**src/rtl/vslc_spi_pkg.sv**
```systemverilog
// Shared types and constants for the SPI EEPROM prefetch stage.
// Latency: n/a (declarations only).
// Backpressure: n/a.
package vslc_spi_pkg;

  localparam int ADDR_W = 8;
  localparam logic [7:0] EEPROM_READ_CMD = 8'h03;

  typedef enum logic [2:0] {
    IDLE,
    SELECT,
    CMD,
    ADDR,
    DATA,
    PAUSE,
    DESELECT
  } state_e;

endpackage

```
**src/rtl/byte_fifo.sv**
```systemverilog
// Small circular FIFO holding {data, addr} words for the prefetch stage.
// Latency: a push is visible at the head one cycle later; a pop advances the head next cycle.
// Backpressure: push dropped when full unless popped in the same cycle; flush beats push and pop.
module byte_fifo #(
  parameter int DEPTH = 4,
  parameter int W     = 16,
  localparam int AW   = $clog2(DEPTH)
) (
  input  logic         clk,
  input  logic         rst_n,
  input  logic         flush_i,
  input  logic         push_i,
  input  logic [W-1:0] push_dat_i,
  input  logic         pop_i,
  output logic [W-1:0] head_dat_o,
  output logic         head_vld_o,
  output logic [AW:0]  count_o
);

  localparam int CW = AW + 1;

  logic [W-1:0]  mem_q [DEPTH];
  logic [AW-1:0] wr_q, rd_q;
  logic [CW-1:0] count_q, count_d;
  logic          vld_q;
  logic          full, push_ok, pop_ok;

  assign full    = (count_q == CW'(DEPTH));
  assign pop_ok  = pop_i & vld_q & ~flush_i;
  assign push_ok = push_i & ~flush_i & (~full | pop_ok);
  assign count_d = flush_i ? '0 : (count_q + CW'(push_ok) - CW'(pop_ok));

  assign head_dat_o = mem_q[rd_q];
  assign head_vld_o = vld_q;
  assign count_o    = count_q;

  // Storage, pointers and a registered non-empty flag
  always_ff @(posedge clk or negedge rst_n) begin
    if (!rst_n) begin
      for (int i = 0; i < DEPTH; i++) mem_q[i] <= '0;
      wr_q    <= '0;
      rd_q    <= '0;
      count_q <= '0;
      vld_q   <= 1'b0;
    end else begin
      count_q <= count_d;
      vld_q   <= (count_d != '0);
      if (flush_i) begin
        wr_q <= '0;
        rd_q <= '0;
      end else begin
        if (push_ok) begin
          mem_q[wr_q] <= push_dat_i;
          wr_q        <= wr_q + AW'(1);
        end
        if (pop_ok) rd_q <= rd_q + AW'(1);
      end
    end
  end

endmodule

```
**src/rtl/spi_eeprom_prefetch.sv**
```systemverilog
// SPI mode-0 master streaming a 25xx EEPROM (READ 0x03 + 8-bit address) into a byte FIFO.
// Latency: cs_n falls 1 cycle after start; first byte_valid at 4+47*SCK_HALF cycles.
// Backpressure: when the FIFO would overflow, SCK parks low between bytes (never mid-byte).
module spi_eeprom_prefetch
  import vslc_spi_pkg::*;
#(
  parameter int DEPTH    = 4,
  parameter int SCK_HALF = 1
) (
  input  logic              clk,
  input  logic              rst_n,
  input  logic              start,
  input  logic [ADDR_W-1:0] start_addr,
  input  logic              stop,
  output logic [7:0]        byte_data,
  output logic [ADDR_W-1:0] byte_addr,
  output logic              byte_valid,
  input  logic              byte_ready,
  output logic              busy,
  output logic              spi_cs_n,
  output logic              spi_sck,
  output logic              spi_copi,
  input  logic              spi_cipo
);

  localparam int DSEL = (SCK_HALF > 2) ? SCK_HALF : 2;
  localparam int DW   = $clog2(DSEL + 1);
  localparam int CW   = $clog2(DEPTH) + 1;
  localparam logic [DW-1:0] HALF_END = DW'(SCK_HALF - 1);
  localparam logic [DW-1:0] DSEL_END = DW'(DSEL - 1);
  localparam logic [DW-1:0] DIV_ONE  = DW'(1);

  state_e            state_q;
  logic [DW-1:0]     div_q;
  logic [2:0]        bit_q;
  logic              sck_q, sck_prev_q, cs_n_q, busy_q, restart_q;
  logic [15:0]       tx_q;
  logic [ADDR_W-1:0] addr_q;
  logic [6:0]        rx_q;
  logic              cipo_s1_q, cipo_s2_q;
  logic [1:0]        cap_q, last_q;
  logic              flush, push, room, sample;
  logic [7:0]        push_byte;
  logic [CW-1:0]     fifo_count;
  logic [15:0]       head_dat;

  // Any start or stop discards buffered bytes and whatever is still in flight.
  assign flush     = start | stop;
  // Rising SCK of a data bit; cipo for it reaches cipo_s2_q two cycles later.
  assign sample    = sck_q & ~sck_prev_q & (state_q == DATA);
  assign push      = cap_q[1] & last_q[1];
  assign push_byte = {rx_q, cipo_s2_q};
  // A byte whose last bit is still in the synchroniser counts as already occupying a slot.
  assign room      = ({1'b0, fifo_count} + {{CW{1'b0}}, |last_q}) < (CW + 1)'(DEPTH);

  assign spi_cs_n  = cs_n_q;
  assign spi_sck   = sck_q;
  assign spi_copi  = tx_q[15];
  assign busy      = busy_q;
  assign byte_data = head_dat[15:8];
  assign byte_addr = head_dat[7:0];

  // Synchronise cipo and carry rise strobes down the 2-cycle pipeline to the shift register
  always_ff @(posedge clk or negedge rst_n) begin
    if (!rst_n) begin
      cipo_s1_q  <= 1'b0;
      cipo_s2_q  <= 1'b0;
      sck_prev_q <= 1'b0;
      cap_q      <= '0;
      last_q     <= '0;
      rx_q       <= '0;
    end else begin
      cipo_s1_q  <= spi_cipo;
      cipo_s2_q  <= cipo_s1_q;
      sck_prev_q <= sck_q;
      if (flush) begin
        cap_q  <= '0;
        last_q <= '0;
      end else begin
        cap_q  <= {cap_q[0], sample};
        last_q <= {last_q[0], sample & (bit_q == 3'd7)};
      end
      if (cap_q[1]) rx_q <= push_byte[6:0];
    end
  end

  // Stream sequencer: chip select, SCK divider, bit counter and command/address shifter
  always_ff @(posedge clk or negedge rst_n) begin
    if (!rst_n) begin
      state_q   <= IDLE;
      div_q     <= '0;
      bit_q     <= '0;
      sck_q     <= 1'b0;
      cs_n_q    <= 1'b1;
      busy_q    <= 1'b0;
      restart_q <= 1'b0;
      tx_q      <= '0;
      addr_q    <= '0;
    end else begin
      if (push) addr_q <= addr_q + 8'd1;
      if (start && state_q == IDLE) begin
        state_q <= SELECT;
        cs_n_q  <= 1'b0;
        div_q   <= '0;
        tx_q    <= {EEPROM_READ_CMD, start_addr};
        addr_q  <= start_addr;
        busy_q  <= 1'b1;
      end else if ((start || stop) && state_q != IDLE) begin
        // Abort: deselect immediately; a start re-enters SELECT after the gap.
        state_q   <= DESELECT;
        cs_n_q    <= 1'b1;
        sck_q     <= 1'b0;
        div_q     <= '0;
        tx_q      <= '0;
        restart_q <= start;
        busy_q    <= start;
        if (start) addr_q <= start_addr;
      end else begin
        case (state_q)
          IDLE: ;
          SELECT: begin
            if (div_q == HALF_END) begin
              div_q   <= '0;
              sck_q   <= 1'b1;
              bit_q   <= '0;
              state_q <= CMD;
            end else begin
              div_q <= div_q + DIV_ONE;
            end
          end
          CMD, ADDR, DATA: begin
            if (div_q != HALF_END) begin
              div_q <= div_q + DIV_ONE;
            end else begin
              div_q <= '0;
              if (sck_q) begin
                sck_q <= 1'b0;
                tx_q  <= {tx_q[14:0], 1'b0};
              end else if (bit_q != 3'd7) begin
                sck_q <= 1'b1;
                bit_q <= bit_q + 3'd1;
              end else begin
                bit_q <= '0;
                if (state_q == CMD) begin
                  state_q <= ADDR;
                  sck_q   <= 1'b1;
                end else if (state_q == ADDR) begin
                  state_q <= DATA;
                  sck_q   <= 1'b1;
                end else if (room) begin
                  sck_q <= 1'b1;
                end else begin
                  state_q <= PAUSE;
                end
              end
            end
          end
          PAUSE: begin
            if (room) begin
              state_q <= DATA;
              sck_q   <= 1'b1;
              div_q   <= '0;
            end
          end
          DESELECT: begin
            if (div_q == DSEL_END) begin
              div_q     <= '0;
              restart_q <= 1'b0;
              if (restart_q) begin
                state_q <= SELECT;
                cs_n_q  <= 1'b0;
                tx_q    <= {EEPROM_READ_CMD, addr_q};
              end else begin
                state_q <= IDLE;
              end
            end else begin
              div_q <= div_q + DIV_ONE;
            end
          end
          default: state_q <= IDLE;
        endcase
      end
    end
  end

  byte_fifo #(
    .DEPTH (DEPTH),
    .W     (16)
  ) u_fifo (
    .clk        (clk),
    .rst_n      (rst_n),
    .flush_i    (flush),
    .push_i     (push),
    .push_dat_i ({push_byte, addr_q}),
    .pop_i      (byte_ready),
    .head_dat_o (head_dat),
    .head_vld_o (byte_valid),
    .count_o    (fifo_count)
  );

endmodule

```
**config.mk**
```make
export PLATFORM = ihp-sg13g2
export DESIGN_NAME = spi_eeprom_prefetch
export DESIGN_NICKNAME = d
export VERILOG_FILES = /design/src/rtl/vslc_spi_pkg.sv /design/src/rtl/byte_fifo.sv /design/src/rtl/spi_eeprom_prefetch.sv
export SDC_FILE = /design/constraint.sdc
export NUM_CORES = 1
export LEC_CHECK = 0
export ABC_AREA = 1
export BUFFER_PORTS_ARGS = -buffer_cell sg13g2_buf_2
export CORE_UTILIZATION = 54
export CTS_CLUSTER_SIZE = 6
export DETAILED_ROUTE_END_ITERATION = 10
export PLACE_DENSITY = 0.78
export SETUP_SLACK_MARGIN = 0.4
export SYNTH_ARGS = -nofsm -noshare
export SYNTH_HDL_FRONTEND = slang
export SYNTH_SLANG_ARGS = --single-unit
export TNS_END_PERCENT = 30
```
**constraint.sdc**
```tcl
create_clock -name clk -period 1.2 [get_ports clk]
set_input_delay 0.18 -clock clk [delete_from_list [all_inputs] [get_ports clk]]
set_output_delay 0.18 -clock clk [all_outputs]
set_load 0.02 [all_outputs]
```
==> results_dict.tcl, run 1 <==
set metrics [dict create \
    status "finished, violations left" \
    violations "fanout limit, setup timing" \
    cts_max_level 5 \
    setup_ws_ns -0.146 \
    port_buffers 34 \
    postSynthNetCount 690 \
    grt.total_usage_pct 11.0 \
    irDropWorstVdd_v 0.0151 \
    clock-root-buffer "buf_8" \
    ys_seq_area_share_pct 56.2 \
    finalNetCount 901 \
    routed_wl_um 27700 \
    detail-route-antenna-nets 0 \
    wl_metal4_um 2790 \
    critPathLaunchType "flip-flop" \
    antenna_found_initial 0 \
    n_antenna_cell 0 \
    dp_hpwl_um 14400 \
    cts_tree "built" \
    r2r_end "tx_q[2]" \
    whs_path_depth 3 \
    wire_per_inst_um 31.0 \
    wl_metal3_um 9940 \
    period_minus_slack_ns 1.35 \
    switching_share_pct 22.2 \
    clkSinkCount 122 \
    synthCells 676 \
    drc 0 \
    cts_buffers 49 \
    min_to "addr_q[1]" \
    crit_fanout 7 \
    postLayoutCellArea_um2 15400 \
    clkPwrFrac_pct 38.9 \
    maxCapViolCount 0 \
    mostFrequentLayoutCells "dfrbpq_1 (111), o21ai_1 (104), nand2_1 (91), nand2_2 (81), buf_1 (75)" \
    tightest_slew_ns 0.274 \
    worstRegToRegCells 10 \
    power_density_nw_per_um2 937 \
    cts.clk_slew.worst_paths_ns 0.03 \
    final_cell_count_no_fill 891 \
    ys_warn_count 1 \
    drt-initial-drc-count 607 \
    hold_viol_final 0 \
    vias 6068 \
    clockBufferDepth 3 \
    arrival_ns 1.17 \
    slew_violations 0 \
    synth_seq_cells 122 \
    setup_tns_ns -1.80 \
    cp_data_required_time_ns 1.02 \
    setup_viol 36 \
    viasPerCell 6.81 \
    p_comb_share_pct 18.2 \
    drv_fanout 1 \
    finalCritPeriodShare_pct 112 \
    initial_utilization_pct 56.0 \
    worst_hold_path_type "in -> reg" \
    fmax_mhz 743 \
    hold_ws_ns 0.0206 \
    p_switching_mw 3.20 \
    dp_cells 768 \
    finish.utilization_pct 81.2 \
    wirelength_metal2_um 14900 \
    taps 0 \
    grt_pass1_wl_um 38900 \
    cp-end-kind "output port" \
    area_growth_pct 45.0 \
    avgSynthCellArea_um2 15.7 \
    synth.distinct_cells 28 \
    synth_top_flop_cell "dfrbpq_1" \
    min_from "start_addr[1]" \
    gp_congestion 0.465 \
    crit_start "u_fifo.rd_q[0]" \
    synth_area_um2 10600 \
    placed_area_um2 11400 \
    grt.overflow.total 0 \
    intPower_mw 11.2 \
    p_leak_nw 401 \
    max_slew_margin_pct 89.1 \
    r2r_slack_ns -0.07 \
    drive_above_1_share_pct 38.0 \
    seq_power_share_pct 42.9 \
    fin_skew_ns 0.0362 \
    critPathKind "reg -> out" \
    rows 36 \
    pin_count 35 \
    clock_latency_ns 0.38 \
    final_common_cell "dfrbpq_1" \
    die_h_um 175 \
    die_area_um2 30800 \
    drt-pass1-iter-count 4 \
    die_w_um 175 \
    grt_max_degree 17 \
    rsz0062_at_grt "yes" \
    grt_pass1_vias 5609 \
    core_area_um2 19000 \
    reg2reg_from "state_q[0]" \
]
## stage by stage
stage                     setup slack [ns]  power, mW
after detailed placement           -0.0722       7.60
after floorplan                      0.107       7.29
after global placement              0.0107       7.54
after global routing                -0.256       14.9
after CTS                          -0.0413       13.9
final                               -0.146       14.4
## power by group through the flow
| stage | combinational, mW | sequential [mW] | clock (mW) |
|---|---|---|---|
| finish | 2.63 | 6.19 | 5.62 |
| global route | 2.82 | 6.21 | 5.84 |
| CTS | 2.21 | 6.19 | 5.54 |
| detailed placement | 1.42 | 6.19 | 0 |
| global placement | 1.37 | 6.18 | 0 |
| floorplan | 1.13 | 6.16 | 0 |
## per-layer routing
| layer | up-vias | track usage [%] | part of all wire (%) |
|---|---|---|---|
| Metal1 | 2772 | - | - |
| Metal2 | 2882 | 31.0 | 54 |
| Metal3 | 414 | 14.3 | 36 |
| Metal4 | 0 | 0.853 | 10 |
| Metal5 | - | 0 | 0 |
## flip-flops by register name (all words and copies together) (netlist names)
| name | count |
|---|---|
| addr_q | 8 |
| bit_q | 3 |
| busy | 1 |
| cap_q | 2 |
| cipo_s1_q | 1 |
| cipo_s2_q | 1 |
| div_q | 2 |
| last_q | 2 |
| restart_q | 1 |
| rx_q | 7 |
| sck_prev_q | 1 |
| spi_cs_n | 1 |
| spi_sck | 1 |
| state_q | 3 |
| tx_q | 16 |
| u_fifo.count_o | 3 |
| u_fifo.head_vld_o | 1 |
| u_fifo.mem_q | 64 |
| u_fifo.rd_q | 2 |
| u_fifo.wr_q | 2 |
## kinds of logic (layout without fill, tap and decap cells)
family,after synthesis,count (layout),synth area share (%)
DFF,122,122,56.2
xor gates and xnor gates,2,2,0.273
AOI/OAI and AO/OA,179,179,15.9
buffers and inverters,101,316,7.50
and+or+nand+nor,272,272,20.2
## final cells by class
cell class / instances / area (um^2)
Multi-Input combinational cell: 453 / 4430
Inverter: 64 / 396
Fill cell: 602 / 3580
Timing Repair Buffer: 197 / 3060
Clock inverter: 6 / 32.7
Sequential cell: 122 / 6000
Clock buffer: 49 / 1500
## worst max-delay path, stage by stage, from the launching register on
cell	delay, ns
dfrbpq_2	0.21
buf_8	0.11
buf_16	0.08
a21oi_1	0.08
a22oi_1	0.15
buf_2	0.15
## Yosys cell counts, types with 3 or more instances
cell type	n	area, um^2
nand2_1	165	1200
dfrbpq_1	122	5980
o21ai_1	104	943
inv_1	63	343
a21oi_1	46	417
nor2_1	36	261
nand3_1	32	290
a22oi_1	24	260
buf_1	14	102
buf_4	14	203
nor2b_1	8	72.6
nand2_2	7	76.2
nor3_1	7	63.5
buf_2	5	45.4
buf_8	4	94.3
nor2_2	4	43.5
nand2b_1	3	27.2
## worst max-delay path by stage
stage                             end  slack (ns)  cells after the start
floorplan                    bit_q[1]        0.11                     10
global placement     u_fifo.mem_q[11]        0.01                     10
detailed placement  u_fifo.head_vld_o       -0.07                      9
CTS                      byte_addr[2]       -0.04                      6
global route             byte_addr[7]       -0.26                      5
finish                   byte_addr[7]       -0.15                      5
## what timing repair did
item                                   4_1_cts  5_1_grt
setup endpoints to repair                  127      134
endpoints found under the hold margin        6        0
resized for setup                          213       69
pin swaps                                   66       52
setup buffers                               32       30
hold buffers                                 6        0
(Power assumes the default switching activity.)
==> run 2, diff against run 1 <==
--- a/config.mk
+++ b/config.mk
@@ -10,7 +10,7 @@
 export CORE_UTILIZATION = 54
 export CTS_CLUSTER_SIZE = 6
 export DETAILED_ROUTE_END_ITERATION = 10
-export PLACE_DENSITY = 0.78
+export PLACE_DENSITY = 0.81
 export SETUP_SLACK_MARGIN = 0.4
 export SYNTH_ARGS = -nofsm -noshare
 export SYNTH_HDL_FRONTEND = slang
==> run 2 against run 1 <==
Critical path type unchanged. Final area down 3.9%. Routed wire length down 9.9%. Count of clock-buffer cells in the layout unchanged. Highest routed layer is now Metal5. Critical path depth unchanged. Largest power group unchanged. The flow still finishes with violations (fanout limit, setup timing).
==> results_dict.tcl, run 2 (synthesized netlist as in run 1, its figures left out) <==
set metrics [dict create \
    core_area_um2 19000 \
    wire_per_inst_um 28.4 \
    r2r_end "u_fifo.mem_q[20]" \
    setup_viol 29 \
    clkSinkCount 122 \
    setup_ws_ns -0.105 \
    cts_tree "built" \
    slew_violations 0 \
    grt.total_usage_pct 10.7 \
    worstRegToRegCells 10 \
    max_slew_margin_pct 90.7 \
    antenna_found_initial 0 \
    setup_tns_ns -1.26 \
    fin_skew_ns 0.0243 \
    period_minus_slack_ns 1.30 \
    critPathKind "reg -> out" \
    die_w_um 175 \
    drt-initial-drc-count 412 \
    clockBufferDepth 3 \
    grt_pass1_vias 5583 \
    vias 5802 \
    r2r_slack_ns -0.04 \
    power_mw 14.1 \
    n_antenna_cell 0 \
    gr-usage-metal2_pct 29.9 \
    initial_utilization_pct 56.0 \
    maxCapViolCount 0 \
    crit_fanout 8 \
    area_growth_pct 39.4 \
    power_density_nw_per_um2 949 \
    dp_hpwl_um 14500 \
    reg2reg_from "u_fifo.head_vld_o" \
    cts.clk_slew.worst_paths_ns 0.02 \
    p_leak_nw 420 \
    clock_latency_ns 0.38 \
    final_cell_count_no_fill 876 \
    finalNetCount 886 \
    rows 36 \
    cts_buffers 49 \
    clock-root-buffer "buf_8" \
    taps 0 \
    routed_wl_um 24900 \
    cp_data_required_time_ns 1.02 \
    grt.overflow.total 0 \
    port_buffers 34 \
    die_h_um 175 \
    detail-route-antenna-nets 0 \
    status "finished, violations left" \
    hold_viol_final 0 \
    violations "fanout limit, setup timing" \
    crit_start "u_fifo.rd_q[0]" \
    critPathCapture "byte_data[2]" \
    drt-pass1-iter-count 4 \
    critPathLaunchType "flip-flop" \
    pin_count 35 \
    grt_use_metal3_pct 13.9 \
    drive_above_1_share_pct 36.1 \
    reg_top3 "u_fifo.mem_q (64), tx_q (16), addr_q (8)" \
    die_area_um2 30800 \
    drc 0 \
    cp-end-kind "output port" \
    metal4_usage_pct 1.15 \
    top_register "u_fifo.mem_q" \
    viasPerCell 6.62 \
    gp_congestion 0.472 \
    rsz0062_at_grt "yes" \
    irDropWorstVdd_v 0.0177 \
    hold_ws_ns 0.0176 \
    tightest_slew_ns 0.234 \
    largest_reg_flops 64 \
    cts_max_level 5 \
    finalCritPeriodShare_pct 109 \
    grt_max_degree 17 \
    arrival_ns 1.12 \
    busiest_layer "Metal2" \
    mostFrequentLayoutCells "dfrbpq_1 (109), o21ai_1 (104), nand2_1 (89), nand2_2 (83), buf_8 (68)" \
    grt_pass1_wl_um 38000 \
    fmax_mhz 766 \
    dp_cells 767 \
    worst_hold_path_type "in -> reg" \
    fillers 655 \
    drv_fanout 1 \
    final_common_cell "dfrbpq_1" \
    dp_slack_ns -0.109 \
]
## run 2: report_power, final
group,total (mW),switching [mW],internal (mW)
clock,5.58,1.62,3.96
combinational,2.29,1.23,1.06
sequential,6.19,0.168,6.02
total,14.1,3.02,11.0
## run 2: layout make-up
type                    count  area [um^2]  area share, %
clock buffers              49         1500           10.1
clock inverters             6         32.7          0.220
inverters                  64          385           2.59
multi-input cells         453         4320           29.1
flip-flops and latches    122         6000           40.5
repair buffers            182         2590           17.5
## run 2: worst min-delay path by stage
stage | start | to | cells after the start
detailed placement | cipo_s1_q | cipo_s2_q | 0
CTS | start_addr[4] | addr_q[4] | 3
finish | start_addr[4] | addr_q[4] | 3
global placement | cipo_s1_q | cipo_s2_q | 0
floorplan | cipo_s1_q | cipo_s2_q | 0
global route | start_addr[4] | addr_q[4] | 3
## run 2: critical path, stage by stage, from the launching register on
cell and delay [ns]:
dfrbpq_2 0.25, buf_2 0.12, buf_8 0.08, a21oi_1 0.09
a22oi_1 0.11, buf_2 0.13
## run 2: timing repair
| action | 4_1_cts | 5_1_grt |
|---|---|---|
| gates cloned | 0 | 0 |
| setup endpoints to repair | 129 | 134 |
| resized for setup | 195 | 49 |
| setup buffers | 23 | 25 |
| hold endpoints to repair | 6 | 0 |
| pin swaps | 66 | 41 |
| hold buffers | 6 | 0 |
## run 2: per-layer routing
metal | part of all wire, % | wire (um)
Metal3 | 36 | 9020
Metal5 | 0.020 | 5
Metal2 | 54 | 13500
Metal4 | 9.5 | 2380
## run 2: metrics by stage
stage | area [um^2] | utilization, %
floorplan | 10700 | -
global placement | 11400 | 59.8
detailed placement | 11400 | 59.9
CTS | 14400 | 75.8
global route | 14800 | 78.0
finish | 14800 | 78.0
==> run 3, diff against run 2 <==
--- a/config.mk
+++ b/config.mk
@@ -14,5 +14,6 @@
 export SETUP_SLACK_MARGIN = 0.4
 export SYNTH_ARGS = -nofsm -noshare
 export SYNTH_HDL_FRONTEND = slang
+export SYNTH_HIERARCHICAL = 1
 export SYNTH_SLANG_ARGS = --single-unit
 export TNS_END_PERCENT = 30
==> run 3 against run 2 <==
The run still ends with fanout limit, setup timing unresolved. Maximum frequency decreased by 4.1%. Clock power increased by 2%. Sequential share of layout area decreased by 2.0 points. Critical path depth increased by 1. Count of clock-buffer cells in the layout increased by 2. Clock skew decreased by 0.0063 ns. Critical endpoint is now byte_addr[1]. Register-to-register slack got worse by 0.04 ns. Hold slack improved by 0.025 ns. Synthesized cell count increased by 1.3%. Synthesized area increased by 1.3%. Sequential power about the same. Non-clock buffer count increased by 18. Highest routed layer unchanged.
==> results_dict.tcl, run 3 <==
set metrics [dict create \
    status "finished, violations left" \
    violations "fanout limit, setup timing" \
    p_leak_nw 440 \
    cts_tree "built" \
    setup_ws_ns -0.161 \
    synth_top_flop_cell "dfrbpq_1" \
    drt-initial-drc-count 646 \
    dp_cells 782 \
    yosysTopAreaCell "dfrbpq_1" \
    taps 0 \
    synthXorXnorAreaFrac_pct 0.269 \
    pin_count 35 \
    setup_tns_ns -2.45 \
    dp_hpwl_um 14700 \
    final_cell_count_no_fill 910 \
    period_minus_slack_ns 1.36 \
    core_area_um2 19700 \
    grt_pass1_vias 5786 \
    antenna_found_initial 0 \
    cts.clk_slew.worst_paths_ns 0.02 \
    synth_top_area_share_pct 55.4 \
    seq_power_share_pct 42.1 \
    crit_fanout 8 \
    die_area_um2 31100 \
    reg_top3 "u_fifo/mem_q (64), tx_q (16), addr_q (8)" \
    vias 6245 \
    grt.overflow.total 0 \
    finalNetCount 918 \
    viasPerCell 6.86 \
    cts_buffers 49 \
    grt_max_degree 17 \
    clock_latency_ns 0.37 \
    slew_violations 0 \
    rows 37 \
    synth_simple_gate_area_share_pct 20.1 \
    port_buffers 34 \
    placed_area_um2 11500 \
    postSynthNetCount 699 \
    clkSinkCount 122 \
    maxCapViolCount 0 \
    largest_reg_flops 64 \
    mostFrequentLayoutCells "o21ai_1 (111), dfrbpq_1 (110), nand2_1 (88), nand2_2 (78), buf_1 (72)" \
    initial_utilization_pct 54.8 \
    routed_wl_um 29000 \
    hold_viol_final 0 \
    synth_compound_area_share_pct 16.2 \
    synth_seq_cells 122 \
    critPathLaunchType "flip-flop" \
    switching_share_pct 22.4 \
    highest_layer "Metal5" \
    ys_seq_area_share_pct 55.4 \
    rsz0062_at_grt "yes" \
    grt_pass1_wl_um 40400 \
    worst_hold_path_type "in -> reg" \
    dp_slack_ns -0.0428 \
    ys_warn_count 4 \
    finalCritPeriodShare_pct 113 \
    synth_area_um2 10800 \
    cp-end-kind "output port" \
    irDropWorstVdd_v 0.0131 \
    synth.area.mux_share_pct 0.168 \
    clock-root-buffer "buf_8" \
    top_register "u_fifo/mem_q" \
    n_antenna_cell 0 \
    die_h_um 176 \
    clkPwrFrac_pct 38.6 \
    avgSynthCellArea_um2 15.7 \
    setup_viol 39 \
    drive_above_1_share_pct 35.3 \
    max_slew_margin_pct 89.2 \
    drv_fanout 1 \
    final_common_cell "o21ai_1" \
    yosysMostFrequentCell "nand2_1" \
    postLayoutCellArea_um2 15600 \
    die_w_um 176 \
    tightest_slew_ns 0.270 \
    synth_area_leaders "dfrbpq_1 (55%), nand2_1 (9.6%), o21ai_1 (9.3%), a21oi_1 (4.0%), inv_1 (3.7%)" \
    synth_common_cells "nand2_1 (143), dfrbpq_1 (122), o21ai_1 (111)" \
    synth.distinct_cells 27 \
    synthCells 685 \
    wirelength_metal2_um 15200 \
    cts_max_level 5 \
    arrival_ns 1.18 \
    power_density_nw_per_um2 944 \
    p_switching_mw 3.29 \
    p_comb_share_pct 19.3 \
    intPower_mw 11.4 \
    critPathKind "reg -> out" \
    gp_congestion 0.467 \
    wire_per_inst_um 31.8 \
    detail-route-antenna-nets 0 \
    fillers 620 \
    wl_metal3_um 10200 \
    fin_skew_ns 0.0180 \
    drt-pass1-iter-count 5 \
    clockBufferDepth 3 \
    drc 0 \
    wl_metal4_um 3490 \
    fmax_mhz 735 \
    cp_data_required_time_ns 1.02 \
    area_growth_pct 44.6 \
    synth_comb_area_leader "simple AND/OR/NAND/NOR gates" \
    grt.total_usage_pct 11.3 \
]
## run 3: critical path, cell delays in order (launching register included)
cell,delay (ns)
dfrbpq_2,0.23
inv_4,0.07
buf_16,0.09
buf_16,0.07
nand2_2,0.05
a22oi_1,0.16
buf_2,0.15
## run 3: cells by family after synthesis
kind of cell	count (synthesis)
AO/OA/AOI/OAI	186
XOR/XNOR	2
buffers and inverters	110
flip-flops	122
multiplexers	1
AND/OR/NAND/NOR	264
## run 3: worst paths after layout
kind / depth (start not counted) / to / slack (ns) / startpoint
min in group asynchronous: 2 / addr_q[3] / 0.18 / rst_n
hold reg to reg: 0 / cipo_s2_q / 0.19 / cipo_s1_q
setup reg to reg: 9 / tx_q[9] / -0.08 / state_q[0]
hold / removal: 2 / addr_q[1] / 0.04 / start_addr[1]
setup / recovery: 6 / byte_addr[1] / -0.16 / u_fifo/rd_q[0]
max in group asynchronous: 3 / u_fifo/mem_q[54] / 0.65 / rst_n
## run 3: layer usage
metal	GRT usage, %	vias up
Metal5	0	-
Metal1	-	2812
Metal3	14.5	495
Metal2	31.7	2928
Metal4	1.36	10
## run 3: power groups by stage
| stage | logic, mW | registers, mW | clock network (mW) |
|---|---|---|---|
| after floorplan | 1.06 | 6.19 | 0 |
| after global placement | 1.35 | 6.20 | 0 |
| after detailed placement | 1.41 | 6.22 | 0 |
| after CTS | 2.38 | 6.20 | 5.57 |
| after global routing | 3.02 | 6.23 | 5.88 |
| final | 2.84 | 6.20 | 5.68 |
## run 3: area by class of cell
class	count	area [um^2]	area share, %
sequential	122	6000	38.5
multi-input combinational	453	4320	27.7
timing repair buffer	200	3230	20.7
clock buffer	51	1520	9.74
inverter	78	495	3.18
clock inverter	6	32.7	0.209
## run 3: metrics by stage
stage,hold WS (ns),total power [mW],utilization [%]
2_1_floorplan,0.184,7.24,-
5_1_grt,0.0393,15.1,79.3
3_3_place_gp,0.186,7.55,58.3
3_5_place_dp,0.188,7.63,58.3
6_report,0.0429,14.7,79.3
4_1_cts,0.0269,14.2,75.3
## run 3: timing repair
item,in CTS,in global routing
gates resized for setup,192,77
setup buffers,32,32
setup endpoints to repair,125,135
pin swaps,66,52
hold buffers,7,0
endpoints found under the hold margin,7,0
